### config.mk
export PLATFORM = ihp-sg13g2
export DESIGN_NAME = my_serial_tx
export DESIGN_NICKNAME = d
export VERILOG_FILES = /design/src/rtl/my_serial_pkg.sv /design/src/rtl/my_bit_timer.sv /design/src/rtl/my_serial_tx.sv
export SDC_FILE = /design/constraint.sdc
export NUM_CORES = 1
export LEC_CHECK = 0
export BUFFER_PORTS_ARGS = -buffer_cell sg13g2_buf_2
export CORE_MARGIN = 20
export CORE_UTILIZATION = 30
export DETAILED_ROUTE_END_ITERATION = 7
export GPL_ROUTABILITY_DRIVEN = 1
export PLACE_DENSITY = 0.48
export SYNTH_ARGS = -nofsm -noshare
export SYNTH_HDL_FRONTEND = slang
export SYNTH_HIERARCHICAL = 1
export SYNTH_SLANG_ARGS = --single-unit
### constraint.sdc
create_clock -name clk -period 1.1 [get_ports clk]
set_input_delay 0.165 -clock clk [delete_from_list [all_inputs] [get_ports clk]]
set_output_delay 0.165 -clock clk [all_outputs]
set_load 0.01 [all_outputs]
### src/rtl/my_serial_pkg.sv
// Shared types and line levels for the framed serial transmitter.
package my_serial_pkg;

   typedef enum logic [1:0] {
      IDLE,
      START,
      DATA,
      STOP
   } tx_state_e;

   localparam logic IDLE_LVL  = 1'b1;
   localparam logic START_LVL = 1'b0;
   localparam logic STOP_LVL  = 1'b1;

endpackage

### src/rtl/my_bit_timer.sv
// Bit-period timer: counts CLKS_PER_BIT cycles while run is high and
// pulses tick on the last cycle of each period.
module my_bit_timer
   import my_serial_pkg::*;
#(
   parameter int CLKS_PER_BIT = 4
) (
   input  logic clk,
   input  logic rst_n,
   input  logic run,
   output logic tick
);

   localparam int CNT_W = (CLKS_PER_BIT > 1) ? $clog2(CLKS_PER_BIT) : 1;
   localparam logic [CNT_W-1:0] LAST_CNT = CNT_W'(CLKS_PER_BIT - 1);

   logic [CNT_W-1:0] cnt_q, cnt_d;

   // Dropping run restarts the period, so every bit begins at count zero.
   always_comb begin
      cnt_d = cnt_q;
      tick  = 1'b0;
      if (!run) begin
         cnt_d = '0;
      end else if (cnt_q == LAST_CNT) begin
         cnt_d = '0;
         tick  = 1'b1;
      end else begin
         cnt_d = cnt_q + 1'b1;
      end
   end

   always_ff @(posedge clk) begin
      if (!rst_n) begin
         cnt_q <= '0;
      end else begin
         cnt_q <= cnt_d;
      end
   end

endmodule

### src/rtl/my_serial_tx.sv
// Parallel-in, serial-out framed transmitter: start bit, DATA_W data bits
// LSB first, stop bit, each held CLKS_PER_BIT cycles.
module my_serial_tx
   import my_serial_pkg::*;
#(
   parameter int DATA_W       = 8,
   parameter int CLKS_PER_BIT = 4
) (
   input  logic              clk,
   input  logic              rst_n,
   input  logic [DATA_W-1:0] din,
   input  logic              valid,
   output logic              ready,
   output logic              tx,
   output logic              busy
);

   localparam int BIT_W = (DATA_W > 1) ? $clog2(DATA_W) : 1;
   localparam logic [BIT_W-1:0] LAST_BIT = BIT_W'(DATA_W - 1);

   tx_state_e          state_q, state_d;
   logic [DATA_W-1:0]  shreg_q, shreg_d;
   logic [BIT_W-1:0]   bit_cnt_q, bit_cnt_d;
   logic               tx_q, tx_d;
   logic               ready_q, ready_d;
   logic               busy_q, busy_d;
   logic               tick;

   my_bit_timer #(
      .CLKS_PER_BIT(CLKS_PER_BIT)
   ) u_bit_timer (
      .clk  (clk),
      .rst_n(rst_n),
      .run  (state_q != IDLE),
      .tick (tick)
   );

   always_comb begin
      state_d   = state_q;
      shreg_d   = shreg_q;
      bit_cnt_d = bit_cnt_q;
      case (state_q)
         IDLE: begin
            if (valid && ready_q) begin
               shreg_d   = din;
               bit_cnt_d = '0;
               state_d   = START;
            end
         end
         START: begin
            if (tick) state_d = DATA;
         end
         DATA: begin
            if (tick) begin
               shreg_d = shreg_q >> 1;
               if (bit_cnt_q == LAST_BIT) begin
                  bit_cnt_d = '0;
                  state_d   = STOP;
               end else begin
                  bit_cnt_d = bit_cnt_q + 1'b1;
               end
            end
         end
         STOP: begin
            if (tick) state_d = IDLE;
         end
         default: state_d = IDLE;
      endcase
   end

   // Outputs are decoded from the next state so the registered line
   // changes on the same edge as the state it represents.
   always_comb begin
      tx_d    = IDLE_LVL;
      ready_d = (state_d == IDLE);
      busy_d  = (state_d != IDLE);
      case (state_d)
         IDLE:    tx_d = IDLE_LVL;
         START:   tx_d = START_LVL;
         DATA:    tx_d = shreg_d[0];
         STOP:    tx_d = STOP_LVL;
         default: tx_d = IDLE_LVL;
      endcase
   end

   always_ff @(posedge clk) begin
      if (!rst_n) begin
         state_q   <= IDLE;
         bit_cnt_q <= '0;
         tx_q      <= IDLE_LVL;
         ready_q   <= 1'b1;
         busy_q    <= 1'b0;
      end else begin
         state_q   <= state_d;
         bit_cnt_q <= bit_cnt_d;
         tx_q      <= tx_d;
         ready_q   <= ready_d;
         busy_q    <= busy_d;
      end
   end

   // The shift register only carries data; its contents are ignored outside a frame.
   always_ff @(posedge clk) begin
      shreg_q <= shreg_d;
   end

   assign tx    = tx_q;
   assign ready = ready_q;
   assign busy  = busy_q;

endmodule

==> flow_summary.ini, run 1 <==
[timing]
timing.fmax_ghz = 0.926
finalHoldViolCount = 0
drv_slew = 0
max_slew_margin = 0.923
rsz0062_at_grt = true
layout_min_cycle_time_ps = 1080
period_share = 0.981
hold-worst-slack_ps = 143
drv_fanout = 0
worst_pin_slew_ps = 193
setup_viol = 0
fin_worst_skew_ps = 0.492
finalWorstSetupSlack_ps = 20.6

[drt]
drt_wl_total_um = 2560
drt_first_pass_iters = 4
dr_wl_metal4_um = 19
vias = 686
viasPerCell = 4.97
drt-metal2-wl_um = 1330
drtIter0Drc = 22
drc = 0
wl_per_cell_um = 18.5
drtAntennaViolNets = 0
wl_metal3_um = 1210

[place]
dpl.cell_count = 126
gp_routability_congestion = 0.473
pre_cts_slack_ps = 37.1
dp_hpwl_um = 1980
port_buffers = 13

[synth]
synth_compound_area_frac = 0.141
synth_xor_xnor_area_share = 0.0272
syn_inst = 92
syn_area_per_cell_um2 = 17.4
ys_seq_area_frac = 0.550
muxShareOfSynthArea = 0.0339
synth_cell_types = 23
synth.ff_latch_count = 18
synthSimpleGateAreaFrac = 0.167
yosysWarnings = 4
synthesis.area_mm2 = 0.00160
synth_comb_area_leader = simple AND/OR/NAND/NOR gates

[clock_tree]
root_buffer = buf_4
cts_tree = built
clk_pin_slew_ps = 40
ctsHtreeMaxLevel = 2
cts.sinks = 18
clkLatencyLatePin_ps = 180
cts-buffers-inserted = 5
cts_buffer_depth = 2

[setup_path]
end_kind = flop
reg2reg_from = state_q[0]
crit_type = reg2reg
crit_path_start_kind = flop
crit_chain = nor2_2 > inv_4 > and3_2 > and4_1 > a221oi_1 > and3_1 > a21oi_2
crit_arrival_ps = 1140
critPathRequiredTime_ps = 1170
path_max_fanout = 7
r2r_cells = 7
max_stage_delay_ps = 200
crit_start = state_q[0]
crit_path_top_delay_cell = a221oi_1

[global_routing]
metal3_usage = 0.0518
grt-ovfl-total = 0
top_usage_layer = Metal2
grt_use_metal4 = 0
grt_pass1_vias = 736
grt_pass1_wl_um = 4200
grt.total_usage = 0.0313
antenna_found_initial = 0
grtUsagemetal2 = 0.0764
grt_max_degree = 9

[min_path]
min_from = din[7]
hold_path_class = in2reg
holdPathStages = 3

[power_and_ir_drop]
p_leak_nw = 190
power.total_mw = 1.47
power_density_mw_per_mm2 = 741
ir_drop_mv = 9.12

[finish]
post-route-util = 0.400
n_fill_cell = 328
nNetsFinal = 149
drive_gt1_frac = 0.196
areaGrowthSynthToFinish_pct = 23.9
layout.cells.non_filler = 138
antenna_cells = 0

[die]
nWellTaps = 0
die_h_um = 113
rows = 18
io_pins = 14
die_area_mm2 = 0.0128
start_util = 0.323
die_w_um = 113
coreArea_mm2 = 0.00496

[run_status]
status = complete, no violations

[job]
cap_violations = 0
-- routing by layer --
metal	share of wire	vias up
Metal4	0.0074	0
Metal1	-	393
Metal2	0.52	287
Metal3	0.47	6
Metal5	0	-
-- cell families after synthesis --
logic type	Yosys count
mux	3
buf+inv	15
flops	18
compound gates	22
simple gates	29
xor+xnor	3
other cells	2
-- layout make-up --
class | instances | area (um^2) | share of cell area
clock buffers | 5 | 72.6 | 0.0365
flip-flops and latches | 18 | 882 | 0.444
inverters | 13 | 76.2 | 0.0384
multi-input cells | 57 | 606 | 0.305
repair buffers | 25 | 209 | 0.105
tie cells | 18 | 131 | 0.0658
clock inverters | 2 | 10.9 | 0.00548
-- registers in the layout (all words and copies together), names as in the netlist --
signal / flops
busy: 1
shreg_q: 8
tx: 1
bit_cnt_q: 3
ready: 1
u_bit_timer/cnt_q: 2
state_q: 2
-- worst paths after layout --
kind	endpoint	slack, ps
max	tx	20
min	shreg_q[7]	140
max reg2reg	tx	20
min reg2reg	u_bit_timer/cnt_q[0]	280
-- stage by stage --
step / cell area [um^2] / setup TNS, ps
2_1_floorplan: 1720 / 0
3_3_place_gp: 1850 / 0
3_5_place_dp: 1850 / 0
4_1_cts: 1940 / 0
5_1_grt: 1990 / -9.82
6_report: 1990 / 0
-- cell usage in the layout (no fill, tap or decap), drive strengths merged, types with 2 or more instances in the layout --
cell	count
nor2	8
nor2b	6
and2	2
a22oi	6
inv	15
buf	30
tiehi	18
nand3b	2
a221oi	3
dfrbpq	18
a21oi	2
xnor2	3
mux2	3
nand2	6
o21ai	11
and3	2
-- cell usage after synthesis (all sizes together) --
cell | number | share of area
a21oi | 2 | 0.011
a221oi | 3 | 0.027
a22oi | 6 | 0.041
and2 | 2 | 0.011
and3 | 2 | 0.016
and4 | 1 | 0.0091
buf | 2 | 0.024
dfrbpq | 18 | 0.55
inv | 13 | 0.048
mux2 | 3 | 0.034
nand2 | 6 | 0.029
nand2b | 1 | 0.0057
nand3b | 2 | 0.016
nor2 | 8 | 0.041
nor2b | 6 | 0.034
nor3 | 1 | 0.0057
o21ai | 11 | 0.062
tiehi | 2 | 0.0091
xnor2 | 3 | 0.027
-- critical path: cells and delay by family (launching register included) --
kind / cells / cell delay [ps]
AO/OA/AOI/OAI: 2 / 250
AND/OR/NAND/NOR: 4 / 490
buffers and inverters: 1 / 30
flip-flops: 1 / 180
-- where the power goes --
group          total [mW]  switching, mW  internal, mW
clock               0.324          0.152         0.172
sequential          0.998         0.0251         0.973
combinational       0.149         0.0797        0.0693
total                1.47          0.257          1.21
-- what timing repair did --
action / CTS / global route
endpoints found under the hold margin: 0 / 0
resized for setup: 0 / 2
setup buffers: 0 / 5
endpoints found under the setup margin: 0 / 3
hold buffers: 0 / 0
No activity file was read; power rests on OpenSTA's default activity.
==> run 2, diff against run 1 <==
--- a/config.mk
+++ b/config.mk
@@ -6,11 +6,11 @@
 export NUM_CORES = 1
 export LEC_CHECK = 0
 export BUFFER_PORTS_ARGS = -buffer_cell sg13g2_buf_2
-export CORE_MARGIN = 20
-export CORE_UTILIZATION = 30
+export CORE_AREA = 18 18 81 84
 export DETAILED_ROUTE_END_ITERATION = 7
+export DIE_AREA = 0 0 99 102
 export GPL_ROUTABILITY_DRIVEN = 1
-export PLACE_DENSITY = 0.48
+export PLACE_DENSITY = 0.62
 export SYNTH_ARGS = -nofsm -noshare
 export SYNTH_HDL_FRONTEND = slang
 export SYNTH_HIERARCHICAL = 1
==> run 2 against run 1 <==
Net effect:
- the run now ends with setup timing unresolved
- final cell count fell by 0.72%
- critical endpoint unchanged
- power fell by 5.4%
- count of clock-buffer cells in the layout did not move
- sequential share of layout area rose by 0.72 points
- utilization rose by 8.9 points
- register-to-register slack got worse by 50 ps
- via count rose by 5.7%
- worst hold slack got worse by 12 ps
- worst setup slack got worse by 47 ps
- clock skew rose by 6.2 ps
==> flow_summary.ini, run 2 (synthesis results as in run 1) <==
[run_status]
status = finished, violations left
violations = setup timing

[global_routing]
grt_max_degree = 9
grt.total_usage = 0.0430
antenna_found_initial = 0
grt-ovfl-total = 0
grt_pass1_wl_um = 4490
grt_pass1_vias = 724

[die]
io_pins = 14
die_w_um = 99
rows = 17
die_h_um = 102
nWellTaps = 0
die_area_mm2 = 0.0101
start_util = 0.400
coreArea_mm2 = 0.00401

[timing]
finalWorstSetupSlack_ps = -26.2
drv_fanout = 0
rsz0062_at_grt = true
fin_worst_skew_ps = 6.72
finalHoldViolCount = 0
period_share = 1.02
max_slew_margin = 0.909
drv_slew = 0
setup-tns-final_ps = -26.2
setup_viol = 1
layout_min_cycle_time_ps = 1130
worst_pin_slew_ps = 229
timing.fmax_ghz = 0.888

[finish]
regMostFlops = shreg_q
layout.cells.non_filler = 137
final_common_cell = buf_2
largest_reg_flops = 8
layout_common_cells = 20 x buf_2, 18 x tiehi, 16 x dfrbpq_1, 14 x inv_1, 11 x o21ai_1
areaGrowthSynthToFinish_pct = 22.4
nNetsFinal = 148
drive_gt1_frac = 0.226
largestRegisters = shreg_q x8, bit_cnt_q x3
antenna_cells = 0

[clock_tree]
clkLatencyLatePin_ps = 190
clk_pin_slew_ps = 50
cts_hold_buf = 0
ctsHtreeMaxLevel = 2
cts.sinks = 18
root_buffer = buf_2
cts_buffer_depth = 2
cts_tree = built
cts-buffers-inserted = 5

[drt]
vias = 725
drt_first_pass_iters = 4
viasPerCell = 5.29
drc = 0
drt_wl_total_um = 2830
drtAntennaViolNets = 0
wl_per_cell_um = 20.6
drtIter0Drc = 71

[setup_path]
critPathRequiredTime_ps = 1170
crit_path_start_kind = flop
crit_start = state_q[1]
path_depth = 7
r2r_cells = 7
cp-endpoint = tx
max_stage_delay_ps = 220
crit_chain = nor2_2 > inv_4 > and3_2 > and4_1 > a221oi_1 > and3_1 > a21oi_2
crit_type = reg2reg
critPathBufInv = 1
crit_path_top_delay_cell = a221oi_1
path_max_fanout = 7
reg2reg_slack_ps = -30
reg2reg_from = state_q[1]
end_kind = flop
reg2reg_to = tx
path_delay_family = simple AND/OR/NAND/NOR gates
crit_arrival_ps = 1200

[place]
dpl.cell_count = 125
gp_routability_congestion = 0.471
pre_cts_slack_ps = 7.95
port_buffers = 13
dp_hpwl_um = 2110

[power_and_ir_drop]
power_density_mw_per_mm2 = 709
ir_drop_mv = 5.15
p_leak_nw = 133

[min_path]
hold_path_class = in2reg

[job]
cap_violations = 0
==> run 2: how the worst min path moves through the flow <==
stage / start / end / cells after the start
2_1_floorplan: rst_n / ready / 1
3_3_place_gp: u_bit_timer/cnt_q[0] / u_bit_timer/cnt_q[0] / 1
3_5_place_dp: u_bit_timer/cnt_q[0] / u_bit_timer/cnt_q[0] / 1
4_1_cts: din[7] / shreg_q[7] / 3
5_1_grt: din[7] / shreg_q[7] / 3
6_report: din[7] / shreg_q[7] / 3
==> run 2: per-layer routing <==
metal | vias up | global-route usage | wire length [um] | share of wire
Metal3 | 10 | 0.0587 | 1060 | 0.38
Metal2 | 323 | 0.119 | 1700 | 0.60
Metal5 | - | 0 | 0 | 0
Metal1 | 392 | - | - | -
Metal4 | 0 | 0 | 56 | 0.020
==> run 2: where the power goes <==
group          switching, mW  internal [mW]
clock                  0.145         0.0957
combinational         0.0841         0.0699
sequential            0.0271          0.970
==> run 2: tightest hold or removal path, delay by kind of cell <==
family	cells	cell delay, ps
compound gates	1	40
buf+inv	1	60
simple gates	1	30
==> run 2: cell type report <==
cell class | count | area (um^2)
Multi-Input combinational cell | 57 | 606
Fill cell | 251 | 2050
Tie cell | 18 | 131
Clock buffer | 5 | 45.4
Clock inverter | 2 | 10.9
Inverter | 13 | 76.2
Sequential cell | 18 | 885
Timing Repair Buffer | 24 | 209
==> run 2: through the flow <==
stage          hold WS [ps]   util  cell area, um^2  power (mW)
4_1_cts                 122  0.477             1910        1.39
3_5_place_dp            273  0.460             1840        1.15
3_3_place_gp            279  0.460             1840        1.14
2_1_floorplan           247      -             1720        1.10
5_1_grt                 115  0.490             1960        1.45
6_report                130  0.490             1960        1.39
==> run 2: what timing repair did <==
action	in CTS	in global routing
endpoints found under the setup margin	1	10
endpoints found under the hold margin	0	0
resized for setup	0	9
setup buffers	2	4
pin swaps	3	4
==> run 3, diff against run 2 <==
--- a/config.mk
+++ b/config.mk
@@ -5,12 +5,14 @@
 export SDC_FILE = /design/constraint.sdc
 export NUM_CORES = 1
 export LEC_CHECK = 0
+export ABC_AREA = 1
 export BUFFER_PORTS_ARGS = -buffer_cell sg13g2_buf_2
 export CORE_AREA = 18 18 81 84
 export DETAILED_ROUTE_END_ITERATION = 7
 export DIE_AREA = 0 0 99 102
 export GPL_ROUTABILITY_DRIVEN = 1
-export PLACE_DENSITY = 0.62
+export PLACE_DENSITY = 0.6
+export REMOVE_ABC_BUFFERS = 1
 export SYNTH_ARGS = -nofsm -noshare
 export SYNTH_HDL_FRONTEND = slang
 export SYNTH_HIERARCHICAL = 1
==> run 3 against run 2 <==
Net effect:
- the run now ends clean
- via count shrank 5.1%
- highest routed layer unchanged
- clock power is essentially flat
- area after synthesis shrank 4.0%
- maximum frequency grew 11%
- die area is the same
- worst hold slack gained 20 ps
- synthesized cell count grew 7.6%
- largest power group unchanged
- combinational power grew 31%
==> flow_summary.ini, run 3 <==
[power_and_ir_drop]
ir_drop_mv = 8.99
power_density_mw_per_mm2 = 778
p_leak_nw = 135

[clock_tree]
ctsHtreeMaxLevel = 2
root_buffer = buf_2
clkLatencyLatePin_ps = 190
cts_buffer_depth = 2
cts-buffers-inserted = 5
cts.sinks = 18
clk_pin_slew_ps = 60
cts_tree = built

[die]
die_w_um = 99
io_pins = 14
coreArea_mm2 = 0.00401
rows = 17
start_util = 0.384
die_h_um = 102
nWellTaps = 0
die_area_mm2 = 0.0101

[timing]
drv_fanout = 0
finalWorstSetupSlack_ps = 81.5
worst_pin_slew_ps = 113
finalHoldViolCount = 0
layout_min_cycle_time_ps = 1020
setup_viol = 0
max_slew_margin = 0.955
fin_worst_skew_ps = 5.78
timing.fmax_ghz = 0.982
drv_slew = 0
period_share = 0.926

[place]
gp_routability_congestion = 0.470
port_buffers = 13
dpl.cell_count = 131
pre_cts_slack_ps = -4.58
dp_hpwl_um = 1830

[synth]
synth.ff_latch_count = 18
synthesis.area_mm2 = 0.00154
synth_comb_area_leader = simple AND/OR/NAND/NOR gates
synth_largest_area_cell = dfrbpq_1
synth.area.top_cells = dfrbpq_1 57%, inv_1 6.7%, nand2_1 6.1%, o21ai_1 5.3%, a22oi_1 4.2%
synth_xor_xnor_area_share = 0.00942
ys_top_cells_by_count = 19 x inv_1, 18 x dfrbpq_1, 13 x nand2_1
synth_cell_types = 18
yosysMostFrequentCell = inv_1
yosysWarnings = 4
ys.flop_type = dfrbpq_1
synth_compound_area_frac = 0.116
muxShareOfSynthArea = 0
syn_inst = 99
synth_top_area_frac = 0.573
ys_seq_area_frac = 0.573
synthSimpleGateAreaFrac = 0.204
syn_area_per_cell_um2 = 15.6

[finish]
drive_gt1_frac = 0.262
layout_common_cells = 21 x inv_1, 18 x tiehi, 18 x buf_2, 16 x dfrbpq_1, 11 x nand2_1
areaGrowthSynthToFinish_pct = 25.8
antenna_cells = 0
largest_reg_flops = 8
nNetsFinal = 156
regMostFlops = shreg_q
layout.cells.non_filler = 145
final_common_cell = inv_1
largestRegisters = shreg_q x8, bit_cnt_q x3

[drt]
drt-metal2-wl_um = 1470
drt_first_pass_iters = 4
wl_per_cell_um = 16.9
drt_wl_total_um = 2460
drtIter0Drc = 38
dr_wl_metal4_um = 25
wl_metal3_um = 962
drtAntennaViolNets = 0
viasPerCell = 4.74
drc = 0
vias = 688

[run_status]
status = complete, no violations

[global_routing]
antenna_found_initial = 0
grt_pass1_wl_um = 3970
grt_pass1_vias = 723
grt_max_degree = 9
grt.total_usage = 0.0370
grt-ovfl-total = 0

[setup_path]
end_kind = flop
path_max_fanout = 4
crit_path_start_kind = flop
critPathRequiredTime_ps = 1170
crit_type = reg2reg
crit_arrival_ps = 1090

[job]
cap_violations = 0

[min_path]
hold_path_class = in2reg
run 3: cell families after synthesis:
family,Yosys count
buffers and inverters,23
XOR/XNOR,1
AO/OA/AOI/OAI,18
flip-flops,18
other,2
AND/OR/NAND/NOR,37
run 3: power breakdown:
group          internal, mW  switching (mW)
Combinational        0.0864           0.114
Sequential             1.03          0.0372
Clock                0.0959           0.145
Total                  1.21           0.297
run 3: cell type report:
class / instances / area, um^2
clock buffer: 5 / 45.4
clock inverter: 2 / 10.9
fill: 249 / 2070
inverter: 23 / 136
multi-input combinational: 56 / 523
sequential: 18 / 885
tie: 18 / 131
timing repair buffer: 23 / 207
run 3: what timing repair did:
item	in CTS	in global routing
pin swaps	0	3
setup buffers	0	7
gates resized for setup	2	5
hold buffers	0	0
endpoints found under the hold margin	0	0
endpoints found under the setup margin	1	5
run 3: final timing paths:
kind                                            from              endpoint  slack (ps)  cells after the start
worst max register to register            state_q[0]                    tx          80                      9
worst max-delay path                      state_q[0]                    tx          80                      9
worst min register to register  u_bit_timer/cnt_q[0]  u_bit_timer/cnt_q[0]         290                      1
worst min-delay path                           rst_n  u_bit_timer/cnt_q[0]         150                      3
run 3: metrics by stage:
step / util / setup TNS [ps] / instance area, um^2 / power (mW) / hold WS, ps
after CTS: 0.462 / 0 / 1850 / 1.50 / 145
after detailed placement: 0.448 / -4.58 / 1800 / 1.26 / 272
final: 0.483 / 0 / 1940 / 1.51 / 150
after global placement: 0.448 / 0 / 1800 / 1.25 / 264
after global routing: 0.483 / -10.1 / 1940 / 1.60 / 137
after floorplan: - / 0 / 1660 / 1.19 / 252
run 3: routing by layer:
| metal | GRT usage | up-vias | part of all wire |
|---|---|---|---|
| Metal5 | 0 | - | 0 |
| Metal4 | 0 | 0 | 0.010 |
| Metal3 | 0.0546 | 5 | 0.39 |
| Metal2 | 0.0978 | 291 | 0.60 |
| Metal1 | - | 392 | - |
run 3: worst max-delay path, stage by stage, from the launching register on:
cell and delay [ps]:
dfrbpq_2 210, nor2_2 50, inv_1 40, and3_2 140
buf_8 80, nand2_2 80, nor2_2 80, nor2_2 70
a21oi_2 80, nand2_1 70
